`config.mk`:
```
export PLATFORM = ihp-sg13g2
export DESIGN_NAME = controlo_barreira
export DESIGN_NICKNAME = d
export VERILOG_FILES = /design/src/rtl/controlo_barreira_pkg.sv /design/src/rtl/controlo_barreira_contador_ocupacao.sv /design/src/rtl/controlo_barreira.sv
export SDC_FILE = /design/constraint.sdc
export NUM_CORES = 1
export LEC_CHECK = 0
export BUFFER_PORTS_ARGS = -buffer_cell sg13g2_buf_4
export CELL_PAD_IN_SITES_DETAIL_PLACEMENT = 0
export CELL_PAD_IN_SITES_GLOBAL_PLACEMENT = 1
export CORE_ASPECT_RATIO = 1.25
export CORE_MARGIN = 25
export CORE_UTILIZATION = 40
export DETAILED_ROUTE_END_ITERATION = 7
export PLACE_DENSITY_LB_ADDON = 0.1
export SYNTH_ARGS = -nofsm -noshare
export SYNTH_HDL_FRONTEND = slang
export SYNTH_HIERARCHICAL = 1
export SYNTH_SLANG_ARGS = --single-unit
```
`constraint.sdc`:
```
create_clock -name CLK -period 1.8 [get_ports CLK]
set_input_delay 0.45 -clock CLK [delete_from_list [all_inputs] [get_ports CLK]]
set_output_delay 0.45 -clock CLK [all_outputs]
set_load 0.005 [all_outputs]
```
`src/rtl/controlo_barreira_pkg.sv`:
```
// Shared types for the parking entry-barrier controller: plate width,
// plate type and the barrier FSM states.
package controlo_barreira_pkg;

    localparam int LARG_MATR = 24;

    typedef logic [LARG_MATR-1:0] matr_t;

    typedef enum logic {
        FECHADA = 1'b0,
        ABERTA  = 1'b1
    } estado_t;

endpackage

```
`src/rtl/controlo_barreira_contador_ocupacao.sv`:
```
// Saturating occupancy counter: 0..LOTACAO, never wraps. A simultaneous
// increment and decrement leaves the count unchanged.
module contador_ocupacao #(
    parameter int LOTACAO = 8
) (
    input  logic                           clk,
    input  logic                           rst,
    input  logic                           incrementa,
    input  logic                           decrementa,
    output logic [$clog2(LOTACAO+1)-1:0]   contagem,
    output logic                           cheia
);

    localparam int             CW   = $clog2(LOTACAO + 1);
    localparam logic [CW-1:0]  MAXC = CW'(LOTACAO);
    localparam logic [CW-1:0]  UM   = CW'(1);

    always_ff @(posedge clk) begin
        if (rst) begin
            contagem <= '0;
        end else if (incrementa && !decrementa && contagem != MAXC) begin
            contagem <= contagem + UM;
        end else if (decrementa && !incrementa && contagem != '0) begin
            contagem <= contagem - UM;
        end
    end

    // Decoded straight from the register so the full flag adds no latency.
    assign cheia = (contagem == MAXC);

endmodule

```
`src/rtl/controlo_barreira.sv`:
```
// Entry-barrier controller: admits valid plates while the park has room,
// holds the barrier open for a bounded time and keeps a two-deep plate history.
module controlo_barreira
    import controlo_barreira_pkg::*;
#(
    parameter int LOTACAO  = 8,
    parameter int T_ABERTA = 16
) (
    input  logic                           CLK,
    input  logic                           RST,
    input  logic [LARG_MATR-1:0]           Matricula,
    input  logic                           MatrVal,
    input  logic                           Pedido,
    input  logic                           Passagem,
    input  logic                           Saida,
    output logic                           Barreira,
    output logic                           LED,
    output logic                           Recusa,
    output logic [LARG_MATR-1:0]           matricula1,
    output logic [LARG_MATR-1:0]           matricula2,
    output logic [$clog2(LOTACAO+1)-1:0]   Ocupacao
);

    localparam int            TW    = (T_ABERTA > 1) ? $clog2(T_ABERTA) : 1;
    localparam logic [TW-1:0] T_FIM = TW'(T_ABERTA - 1);
    localparam logic [TW-1:0] UM    = TW'(1);

    estado_t       estado, estado_seg;
    logic [TW-1:0] temporizador;
    matr_t         pendente;
    logic          cheia;
    logic          aceita, recusa_ev, passa, expira;

    assign aceita    = (estado == FECHADA) && Pedido && MatrVal && !cheia;
    assign recusa_ev = (estado == FECHADA) && Pedido && !(MatrVal && !cheia);
    assign passa     = (estado == ABERTA) && Passagem;
    // Passagem wins over the timeout so a late vehicle is still counted.
    assign expira    = (estado == ABERTA) && !Passagem && (temporizador == T_FIM);

    always_ff @(posedge CLK) begin
        if (RST) begin
            estado <= FECHADA;
        end else begin
            estado <= estado_seg;
        end
    end

    always_comb begin
        estado_seg = estado;
        case (estado)
            FECHADA: if (aceita)          estado_seg = ABERTA;
            ABERTA:  if (passa || expira) estado_seg = FECHADA;
            default:                      estado_seg = FECHADA;
        endcase
    end

    always_comb begin
        Barreira = (estado == ABERTA);
    end

    always_ff @(posedge CLK) begin
        if (RST) begin
            Recusa       <= 1'b0;
            temporizador <= '0;
            pendente     <= '0;
            matricula1   <= '0;
            matricula2   <= '0;
        end else begin
            Recusa <= recusa_ev;
            if (aceita) begin
                pendente     <= Matricula;
                temporizador <= '0;
            end else if (estado == ABERTA) begin
                temporizador <= temporizador + UM;
            end
            if (passa) begin
                matricula2 <= matricula1;
                matricula1 <= pendente;
            end
        end
    end

    contador_ocupacao #(
        .LOTACAO (LOTACAO)
    ) u_ocupacao (
        .clk        (CLK),
        .rst        (RST),
        .incrementa (passa),
        .decrementa (Saida),
        .contagem   (Ocupacao),
        .cheia      (cheia)
    );

    assign LED = cheia;

endmodule

```
==> results of run 1 <==
## routing by layer
metal   global-route usage [%]  up-vias  wire, µm
Metal3                   9.769       22      6354
Metal4                       0        0       100
Metal2                   14.96     1380      7766
Metal5                       0        -         0
Metal1                       -     1721         -
## layout make-up
class	count	area, µm²
clock inverter	14	76.20
sequential	82	4017
clock buffer	17	749.3
tie	82	595.1
inverter	3	18.14
multi-input combinational	274	2464
timing repair buffer	128	1542
fill	939	7361
## metrics by stage
step	utilization [%]	power, mW	cell area, µm²	setup slack (ns)
after CTS	56.24	4.780	9462	0.1375
after floorplan	-	2.722	7495	0.4178
after global routing	56.24	4.885	9462	0.01390
after global placement	51.34	2.805	8637	0.3454
after detailed placement	51.34	2.808	8637	0.2975
final	56.24	4.744	9462	0.1787
## sequential cells by signal (all words and copies together) (netlist names)
name	flops
Barreira	1
Recusa	1
matricula1	24
matricula2	24
pendente	24
temporizador	4
u_ocupacao/contagem	4
## kinds of logic (layout without fill, tap and decap cells)
kind of cell	after synthesis	count (layout)	share of synthesized area [%]
muxes	1	1	0.2886
other	2	82	0.2099
AOI/OAI and AO/OA	109	109	15.35
DFF	82	82	58.10
and+or+nand+nor	159	159	18.95
xor gates and xnor gates	5	5	1.050
buffers and inverters	35	162	6.062
## worst max-delay path by stage
stage | startpoint | endpoint | slack, ns | depth (start not counted)
after floorplan | Passagem | u_ocupacao/contagem[3] | 0.42 | 7
after detailed placement | u_ocupacao/contagem[2] | temporizador[2] | 0.30 | 7
after CTS | u_ocupacao/contagem[2] | LED | 0.14 | 4
final | u_ocupacao/contagem[2] | LED | 0.18 | 4
after global placement | u_ocupacao/contagem[2] | temporizador[1] | 0.35 | 7
after global routing | u_ocupacao/contagem[2] | LED | 0.01 | 4
## power by group
group	switching (mW)	internal (mW)
logic	0.147	0.0988
clock network	0.604	1.35
registers	0.0190	2.52
## critical path, delay by kind of cell, from the launching register on
family,cells,cell delay [ns]
DFF,1,0.23
buffers and inverters,1,0.16
and+or+nand+nor,3,0.49
## cells in the final DEF, fill, tap and decap left out
cell,synthesis,final
nand2_1,89,89
buf_4,2,84
dfrbpq_1,82,82
tiehi,2,82
a21oi_1,66,66
buf_1,9,42
nand3_1,27,27
o21ai_1,27,27
buf_16,0,16
inv_1,2,16
nand2_2,11,11
a21oi_2,10,10
nor3_1,7,7
nand2b_1,6,6
nor2_1,6,6
nor2b_1,4,4
a22oi_1,4,4
xor2_1,3,3
xnor2_1,2,2
nand4_1,2,2
buf_2,13,2
nor2b_2,2,2
a221oi_1,2,2
and3_1,2,2
inv_2,1,1
buf_8,8,1
and2_1,1,1
mux2_2,1,1
nor4_1,1,1
or2_1,1,1
==> impl_results.md, run 1 <==
* CORE AREA at 16,820 µm²
* Max-Cap Viols at 0
* Chip height at 197 µm
* Cells after DPL at 569
* Max Freq at 0.6168 GHz
* R2R Path Start: u_ocupacao/contagem[2]
* Final Critical Period at 1.621 ns
* Peak supply drop at 19,810 µV
* Post-synthesis cell area at 6915 µm²
* Vias in the first global route at 3,418
* Crit-path max FO at 8
* Arrival time at the worst endpoint at 1.17 ns
* Clock Sinks at 82
* Pwr per Cell Area at 501.4 nW/µm²
* WL/cell at 23.70 µm
* Full die area at 33,020 µm²
* Critical path, cell by cell: nor2_1 -> nand2_1 -> nor2_1 -> buf_4
* Tapcell count at 0
* WHS at 0.2926 ns
* Via count at 3,123
* Post-synthesis sequential area ratio at 58.10%
* Gr ovfl total at 0
* H-tree depth at 4
* Most common cell in the netlist: nand2_1
* Slew Limit Headroom at 86.31%
* Synth cell types at 29
* Number of remaining DRC errors at 0
* # hold bufs at CTS at 0
* 1st-pass router iterations at 4
* Non-filler cells, final at 600
* Hold Crit Depth at 2
* Final Slew Violations at 0
* Outcome: finished with violations
* RSZ-0062 raised after global routing: false
* Worst EP required at 1.35 ns
* Failing checks: fanout limit
* Routed vias/inst at 5.205
* Cell taking the most area after synthesis: dfrbpq_1
* Cells on worst reg2reg path at 7
* Hpwl dp at 11,310 µm
* Synth top area cells: dfrbpq_1 (58%), nand2_1 (9.3%), a21oi_1 (8.7%)
* GPL Wtd Cong at 0.5246
* Pins over their fanout limit at 1
* Layout Nets at 618
* Die Wd at 167.6 µm
* Detail Route Antenna Nets at 0
* I/O pins at 85
* Ys Warns at 4
* Post-CTS resize count at 0
* Ys flop type: dfrbpq_1
* CTS Buffer Depth at 2
* Share of cells above drive strength 1 at 21.33%
* CP dominant cell by count: nor2_1
* Kind of critical path: flop to output pin
* Clock Skew at 0.004362 ns
* R2R setup slack at 0.33 ns
* Fin crit share at 90.08%
* Syn Area/Cell at 17.59 µm²
* CTS tree: built
* Cells after Synth at 393
* # Post-CTS Setup Buffers at 0
* Critical Path Sink Type: output pin
* Cts bufs inserted at 17
* First-pass GRT wire length at 22,290 µm
* Top post-synthesis cells by count: nand2_1 (89), dfrbpq_1 (82), a21oi_1 (66)
* Inserted Diodes at 0
* Synth Register Bits at 82
* Total track usage at 6.040%
* Top cell type's share of synthesized area at 58.10%
* Starting Density at 41.10%
* # setup viols final at 0
* Clock slew at reported path FFs at 0.03 ns
* Worst min-delay path class: flop to flop
* Measured slew at the worst slew-check pin at 0.3433 ns
* Crit start category: flop
* Initial antenna violation count at 0
* Clock latency on the worst-skew pair at 0.29 ns
* Pin count of the biggest net entering global routing at 17
* CTS root buf: buf_8
* Rows at 38
* Static Leakage at 517.8 nW
* Hold Startpoint: pendente[23]
* Initial drt markers at 147
* Reg-to-reg critical path endpoint: temporizador[2]
* Syn-to-layout area delta at 36.84%
* Worst min-delay path endpoint: matricula1[23]
* Wirelength, routed at 14,220 µm
* Final setup TNS at 0 ns
* Final Hold Viols at 0
* Largest stage delay, worst path at 0.23 ns
* IO Port Bufs at 84
* CP max stage cell: dfrbpq_1
Note: power is estimated with default switching activity, not from simulation.
==> run 2: changes to the inputs <==
Settings changed: PLACE_DENSITY from default to 0.75, PLACE_DENSITY_LB_ADDON 0.1 to default.
==> run 2 against run 1 <==
Final cell count unchanged. Critical path depth unchanged. Clock skew increased by 0.0070 ns. Flip-flop and latch count unchanged. Worst hold slack got worse by 0.0042 ns. Highest routed layer unchanged. Critical endpoint unchanged. The run still ends with fanout limit unresolved. Combinational power decreased by 2%. Via count decreased by 1.2%.
==> impl_results.md, run 2 (synthesis gave the netlist of run 1 again) <==
* Clock slew at reported path FFs at 0.03 ns (about the same)
* Die Wd at 167.6 µm (unchanged)
* Metal4 usage at 0% (unchanged)
* Wirelength, routed at 13,660 µm (was 14,220 µm)
* Via count at 3,087 (was 3,123)
* Max Freq at 0.6362 GHz (was 0.6168 GHz)
* Most frequent cells in the layout: nand2_1 (89), buf_4 (84), dfrbpq_1 (82), tiehi (82), a21oi_1 (66) (unchanged)
* Cells after DPL at 569 (unchanged)
* R2R Path Start: u_ocupacao/contagem[2] (unchanged)
* Metal2 Use GR at 14.97% (was 14.96%)
* Pwr per Cell Area at 500.9 nW/µm² (was 501.4 nW/µm²)
* Final setup TNS at 0 ns (unchanged)
* GPL Wtd Cong at 0.5207 (was 0.5246)
* Final Critical Period at 1.572 ns (was 1.621 ns)
* 1st-pass router iterations at 4 (unchanged)
* Hpwl dp at 11,010 µm (was 11,310 µm)
* # hold bufs at CTS at 0 (unchanged)
* Rows at 38 (unchanged)
* First-pass GRT wire length at 21,870 µm (was 22,290 µm)
* Buf/Inv on CP at 1 (unchanged)
* Total track usage at 5.921% (was 6.040%)
* Commonest non-fill, non-tap cell in the layout: nand2_1 (unchanged)
* Syn-to-layout area delta at 36.87% (was 36.84%)
* Tapcell count at 0 (unchanged)
* CP delay by family, top: simple AND/OR/NAND/NOR gates (unchanged)
* Gr ovfl total at 0 (unchanged)
* Cts bufs inserted at 17 (unchanged)
* Pin count of the biggest net entering global routing at 17 (unchanged)
* Initial antenna violation count at 0 (unchanged)
* Vias in the first global route at 3,291 (was 3,418)
* Layout Nets at 618 (unchanged)
* Critical path origin: u_ocupacao/contagem[2] (unchanged)
* CTS root buf: buf_8 (unchanged)
* Final Slew Violations at 0 (unchanged)
* Critical path, cell by cell: nor2_1 -> nand2_1 -> nor2_1 -> buf_4 (unchanged)
* Critical Path Sink Type: output pin (unchanged)
* H-tree depth at 4 (unchanged)
* Busiest layer in global routing: Metal2 (unchanged)
* Failing checks: fanout limit (unchanged)
* Metal3 routed WL at 5884 µm (was 6354 µm)
* Slew Limit Headroom at 85.35% (was 86.31%)
* GR Util Metal3 at 9.340% (was 9.769%)
* Top flop regs: matricula1 x24, matricula2 x24, pendente x24 (unchanged)
* Initial drt markers at 121 (was 147)
* Non-filler cells, final at 600 (unchanged)
* Kind of critical path: flop to output pin (unchanged)
* Inserted Diodes at 0 (unchanged)
* Clock latency on the worst-skew pair at 0.30 ns (was 0.29 ns)
* CP max stage cell: dfrbpq_1 (unchanged)
* Largest stage delay, worst path at 0.24 ns (was 0.23 ns)
* Routed length on Metal4 at 147 µm (was 100 µm)
* IO Port Bufs at 84 (unchanged)
* WL/cell at 22.77 µm (was 23.70 µm)
* Clock Sinks at 82 (unchanged)
* Share of cells above drive strength 1 at 21.50% (was 21.33%)
* Tot Pwr at 4.740 mW (was 4.744 mW)
* Final Hold Viols at 0 (unchanged)
* Clock Skew at 0.01132 ns (was 0.004362 ns)
* Starting Density at 41.10% (unchanged)
* Hold Startpoint: pendente[16] (was pendente[23])
* RSZ-0062 raised after global routing: false (unchanged)
* Metal2 Wirelength at 7632 µm (was 7766 µm)
* Full die area at 33,020 µm² (unchanged)
* CORE AREA at 16,820 µm² (unchanged)
* Chip height at 197 µm (unchanged)
* Detail Route Antenna Nets at 0 (unchanged)
* Post-CTS resize count at 0 (unchanged)
* CP dominant cell by count: nor2_1 (unchanged)
* Max-Cap Viols at 0 (unchanged)
* CTS Buffer Depth at 2 (unchanged)
* Crit start category: flop (unchanged)
* I/O pins at 85 (unchanged)
* Crit-path max FO at 8 (unchanged)
* CTS tree: built (unchanged)
* Post-layout util at 56.26% (was 56.24%)
* Pins over their fanout limit at 1 (unchanged)
* Number of remaining DRC errors at 0 (unchanged)
* Arrival time at the worst endpoint at 1.12 ns (was 1.17 ns)
* # Post-CTS Setup Buffers at 0 (unchanged)
* Worst EP required at 1.35 ns (about the same)
* Static Leakage at 518.3 nW (was 517.8 nW)
* Routed vias/inst at 5.145 (was 5.205)
* Measured slew at the worst slew-check pin at 0.3674 ns (was 0.3433 ns)
* Worst min-delay path class: flop to flop (unchanged)
* Fin crit share at 87.33% (was 90.08%)
* Outcome: finished with violations (unchanged)
* Peak supply drop at 15,380 µV (was 19,810 µV)
* # setup viols final at 0 (unchanged)
## run 2: metal layers
metal	up-vias	part of all wire, %
Metal1	1721	-
Metal2	1339	56
Metal3	27	43
Metal4	0	1.1
Metal5	-	0
## run 2: where the power goes
group,switching [mW],internal [mW]
combinational,0.142,0.0988
clock,0.604,1.35
sequential,0.0193,2.52
## run 2: stage by stage
step,cell area (µm²),setup WS [ns],hold slack (ns)
2_1_floorplan,7495,0.4178,0.2703
3_3_place_gp,8638,0.3368,0.2840
6_report,9464,0.2281,0.2885
3_5_place_dp,8638,0.2850,0.2914
5_1_grt,9464,0.08685,0.2864
4_1_cts,9464,0.1528,0.2878
## run 2: final timing paths
| check | to | slack, ns | depth (start not counted) |
|---|---|---|---|
| min reg2reg | matricula1[16] | 0.29 | 2 |
| max | LED | 0.23 | 4 |
| max reg2reg | pendente[18] | 0.40 | 8 |
| min | matricula1[16] | 0.29 | 2 |
## run 2: worst min-delay path, stage by stage, from the launching register on
cell      delay (ns)
dfrbpq_1        0.18
nand2_1         0.04
a21oi_1         0.05
## run 2: layout make-up
cell class,count,area [µm²]
clock buffers,17,749.3
clock inverters,14,76.20
fillers,942,7359
inverters,3,18.14
multi-input cells,274,2464
flip-flops and latches,82,4017
tie cells,82,595.1
repair buffers,128,1544
==> run 3: changes to the inputs <==
Settings changed: ABC_AREA from default to 1, PLACE_DENSITY 0.75 to 0.76, SLEW_MARGIN from default to 5.
==> run 3 against run 2 <==
The run still ends with fanout limit unresolved. Routed wire length decreased by 3.6%. Sequential power increased by 8%. Total power increased by 11%. Global-route usage decreased by 0.17 points. Clock power about the same. Flip-flop and latch count unchanged. Largest cell class unchanged. Highest routed layer unchanged.
==> impl_results.md, run 3 <==
* Seq pwr share at 52.1% (was 53.6%)
* Static Leakage at 512.6 nW (was 518.3 nW)
* Switching part of the total power at 18.49% (was 16.15%)
* Tapcell count at 0 (unchanged)
* Top cell type's share of synthesized area at 58.37% (was 58.10%)
* Chip height at 196.7 µm (was 197 µm)
* Syn Area/Cell at 17.34 µm² (was 17.59 µm²)
* Kind of critical path: flop to output pin (unchanged)
* Failing checks: fanout limit (unchanged)
* WL/cell at 21.60 µm (was 22.77 µm)
* Full die area at 32,900 µm² (was 33,020 µm²)
* Via count at 2,949 (was 3,087)
* Clock Skew at 0.004281 ns (was 0.01132 ns)
* Share of cells above drive strength 1 at 23.28% (was 21.50%)
* Pwr per Cell Area at 553.0 nW/µm² (was 500.9 nW/µm²)
* Most common cell in the netlist: dfrbpq_1 (was nand2_1)
* Final setup TNS at 0 ns (unchanged)
* RSZ-0062 raised after global routing: false (unchanged)
* Synth cell types at 22 (was 29)
* Commonest non-fill, non-tap cell in the layout: buf_4 (was nand2_1)
* Largest stage delay, worst path at 0.24 ns (about the same)
* R2R setup slack at 0.47 ns (was 0.40 ns)
* # setup viols final at 0 (unchanged)
* Top flop regs: matricula1 x24, matricula2 x24, pendente x24 (unchanged)
* Post-synthesis sequential area ratio at 58.37% (was 58.10%)
* Max-Cap Viols at 0 (unchanged)
* Syn-to-layout area delta at 38.23% (was 36.87%)
* Buf/Inv on CP at 2 (was 1)
* Crit-path max FO at 6 (was 8)
* Gr ovfl total at 0 (unchanged)
* Rows at 38 (unchanged)
* Peak supply drop at 7272 µV (was 15,380 µV)
* Arrival time at the worst endpoint at 0.91 ns (was 1.12 ns)
* CP max stage cell: dfrbpq_1 (unchanged)
* Clock Sinks at 82 (unchanged)
* Die Wd at 167.3 µm (was 167.6 µm)
* CTS Buffer Depth at 2 (unchanged)
* Top post-synthesis cells by count: dfrbpq_1 (82), o21ai_1 (53), a21oi_1 (51) (was nand2_1 (89), dfrbpq_1 (82), a21oi_1 (66))
* Gate power share at 10.8% (was 5.1%)
* 1st-pass router iterations at 4 (unchanged)
* Vias in the first global route at 3,260 (was 3,291)
* GPL Wtd Cong at 0.5214 (was 0.5207)
* Synth Register Bits at 82 (unchanged)
* I/O pins at 85 (unchanged)
* Cells after Synth at 397 (was 393)
* Internal cell power at 4.288 mW (was 3.974 mW)
* Cell taking the most area after synthesis: dfrbpq_1 (unchanged)
* Total number of cells along the worst setup path at 4 (unchanged)
* Clock slew at reported path FFs at 0.03 ns (about the same)
* Worst setup endpoint: LED (unchanged)
* Critical path, cell by cell: nor2_2 -> nand2_2 -> inv_1 -> buf_4 (was nor2_1 -> nand2_1 -> nor2_1 -> buf_4)
* Inserted Diodes at 0 (unchanged)
* Layout Nets at 628 (was 618)
* Slew Limit Headroom at 93.10% (was 85.35%)
* Initial drt markers at 103 (was 121)
* Clock share of power at 37.1% (was 41.3%)
* Wirelength, routed at 13,180 µm (was 13,660 µm)
* Crit start category: flop (unchanged)
* CTS tree: built (unchanged)
* Post-CTS resize count at 0 (unchanged)
* R2R Path Start: Barreira (was u_ocupacao/contagem[2])
* Final Slew Violations at 0 (unchanged)
* Fin crit share at 75.32% (was 87.33%)
* Outcome: finished with violations (unchanged)
* Critical path origin: u_ocupacao/contagem[0] (was u_ocupacao/contagem[2])
* Worst EP required at 1.35 ns (about the same)
* Initial antenna violation count at 0 (unchanged)
* CTS root buf: buf_8 (unchanged)
* Switching power at 972.6 µW (was 765.6 µW)
* Pin count of the biggest net entering global routing at 17 (unchanged)
* Max Freq at 0.7376 GHz (was 0.6362 GHz)
* Starting Density at 41.08% (was 41.10%)
* Cells on worst reg2reg path at 7 (was 8)
* Worst min-delay path class: primary input to flop (was flop to flop)
* Post-synthesis cell area at 6882 µm² (was 6915 µm²)
* H-tree depth at 4 (unchanged)
* Ys Warns at 4 (unchanged)
* Post-DP Area at 8687 µm² (was 8638 µm²)
* Clock latency on the worst-skew pair at 0.30 ns (about the same)
* First-pass GRT wire length at 21,000 µm (was 21,870 µm)
* Final Hold Viols at 0 (unchanged)
* CP delay by family, top: flip-flops (was simple AND/OR/NAND/NOR gates)
* Hpwl dp at 10,720 µm (was 11,010 µm)
* Ys flop type: dfrbpq_1 (unchanged)
* Most frequent cells in the layout: buf_4 (84), dfrbpq_1 (82), tiehi (82) (was nand2_1 (89), buf_4 (84), dfrbpq_1 (82), tiehi (82), a21oi_1 (66))
* Synth top area cells: dfrbpq_1 (58%), o21ai_1 (7.0%), a21oi_1 (6.7%) (was dfrbpq_1 (58%), nand2_1 (9.3%), a21oi_1 (8.7%))
* Total track usage at 5.751% (was 5.921%)
* IO Port Bufs at 84 (unchanged)
* # Post-CTS Setup Buffers at 0 (unchanged)
* Cts bufs inserted at 17 (unchanged)
* Critical Path Sink Type: output pin (unchanged)
* # hold bufs at CTS at 0 (unchanged)
* Final Critical Period at 1.356 ns (was 1.572 ns)
* Detail Route Antenna Nets at 0 (unchanged)
* Measured slew at the worst slew-check pin at 0.1731 ns (was 0.3674 ns)
* Reg-to-reg critical path endpoint: matricula1[17] (was pendente[18])
* Pins over their fanout limit at 1 (unchanged)
* Number of remaining DRC errors at 0 (unchanged)
* Final std cell area, no fill at 9513 µm² (was 9464 µm²)
* Routed vias/inst at 4.834 (was 5.145)
* FILL cells at 939 (was 942)
* CORE AREA at 16,750 µm² (was 16,820 µm²)
run 3: cell count changes after synthesis, sizes merged, moves of 5 or more:
cell	previous run	this run
nand3b	0	24
a21oi	76	53
nor2	6	65
nand3	27	5
o21ai	27	53
buf	32	23
nand2b	6	1
nand2	100	41
inv	3	38
run 3: kinds of logic after synthesis:
| group | Yosys count | synth area share (%) |
|---|---|---|
| simple gates | 142 | 18.93 |
| buf+inv | 61 | 7.514 |
| other cells | 2 | 0.2109 |
| xor+xnor | 4 | 0.8437 |
| compound gates | 106 | 14.13 |
| flops | 82 | 58.37 |
run 3: how the worst min path moves through the flow:
stage | startpoint | to | slack, ns | depth (start not counted)
after floorplan | pendente[3] | pendente[3] | 0.28 | 2
after CTS | RST | Barreira | 0.29 | 2
after global placement | pendente[3] | pendente[3] | 0.30 | 2
final | RST | Barreira | 0.31 | 2
after detailed placement | matricula1[4] | matricula1[4] | 0.30 | 2
after global routing | RST | Barreira | 0.29 | 2
run 3: power groups by stage:
stage	clock network (mW)	logic [mW]	registers, mW
after floorplan	0	0.372	2.74
after global placement	0	0.563	2.76
after detailed placement	0	0.572	2.77
after CTS	2.00	0.576	2.74
after global routing	2.07	0.651	2.75
final	1.95	0.567	2.74
run 3: layer usage:
layer   vias to the layer above  wire length [µm]  track usage [%]  share of wire [%]
Metal1                     1697                 -                -                  -
Metal2                     1233              6937            13.68                 53
Metal3                       19              6153            9.729                 47
Metal4                        0                83                0               0.63
Metal5                        -                 0                0                  0
run 3: per-stage QoR:
stage / cells / power, mW / hold WS [ns] / utilization [%] / setup WS [ns]
6_report: 610 / 5.261 / 0.3066 / 56.78 / 0.4442
2_1_floorplan: 477 / 3.116 / 0.2842 / - / 0.4381
5_1_grt: 610 / 5.476 / 0.2945 / 56.78 / 0.3071
3_5_place_dp: 579 / 3.338 / 0.3043 / 51.85 / 0.2253
4_1_cts: 610 / 5.318 / 0.2924 / 56.78 / 0.4153
3_3_place_gp: 577 / 3.325 / 0.2965 / 51.77 / 0.2712
run 3: cell type report:
class | count | area (µm²) | area share [%]
multi-input cells | 252 | 2333 | 24.53
clock inverters | 14 | 76.20 | 0.8011
inverters | 38 | 223.2 | 2.346
flip-flops and latches | 82 | 4017 | 42.23
repair buffers | 125 | 1519 | 15.96
tie cells | 82 | 595.1 | 6.256
clock buffers | 17 | 749.3 | 7.877
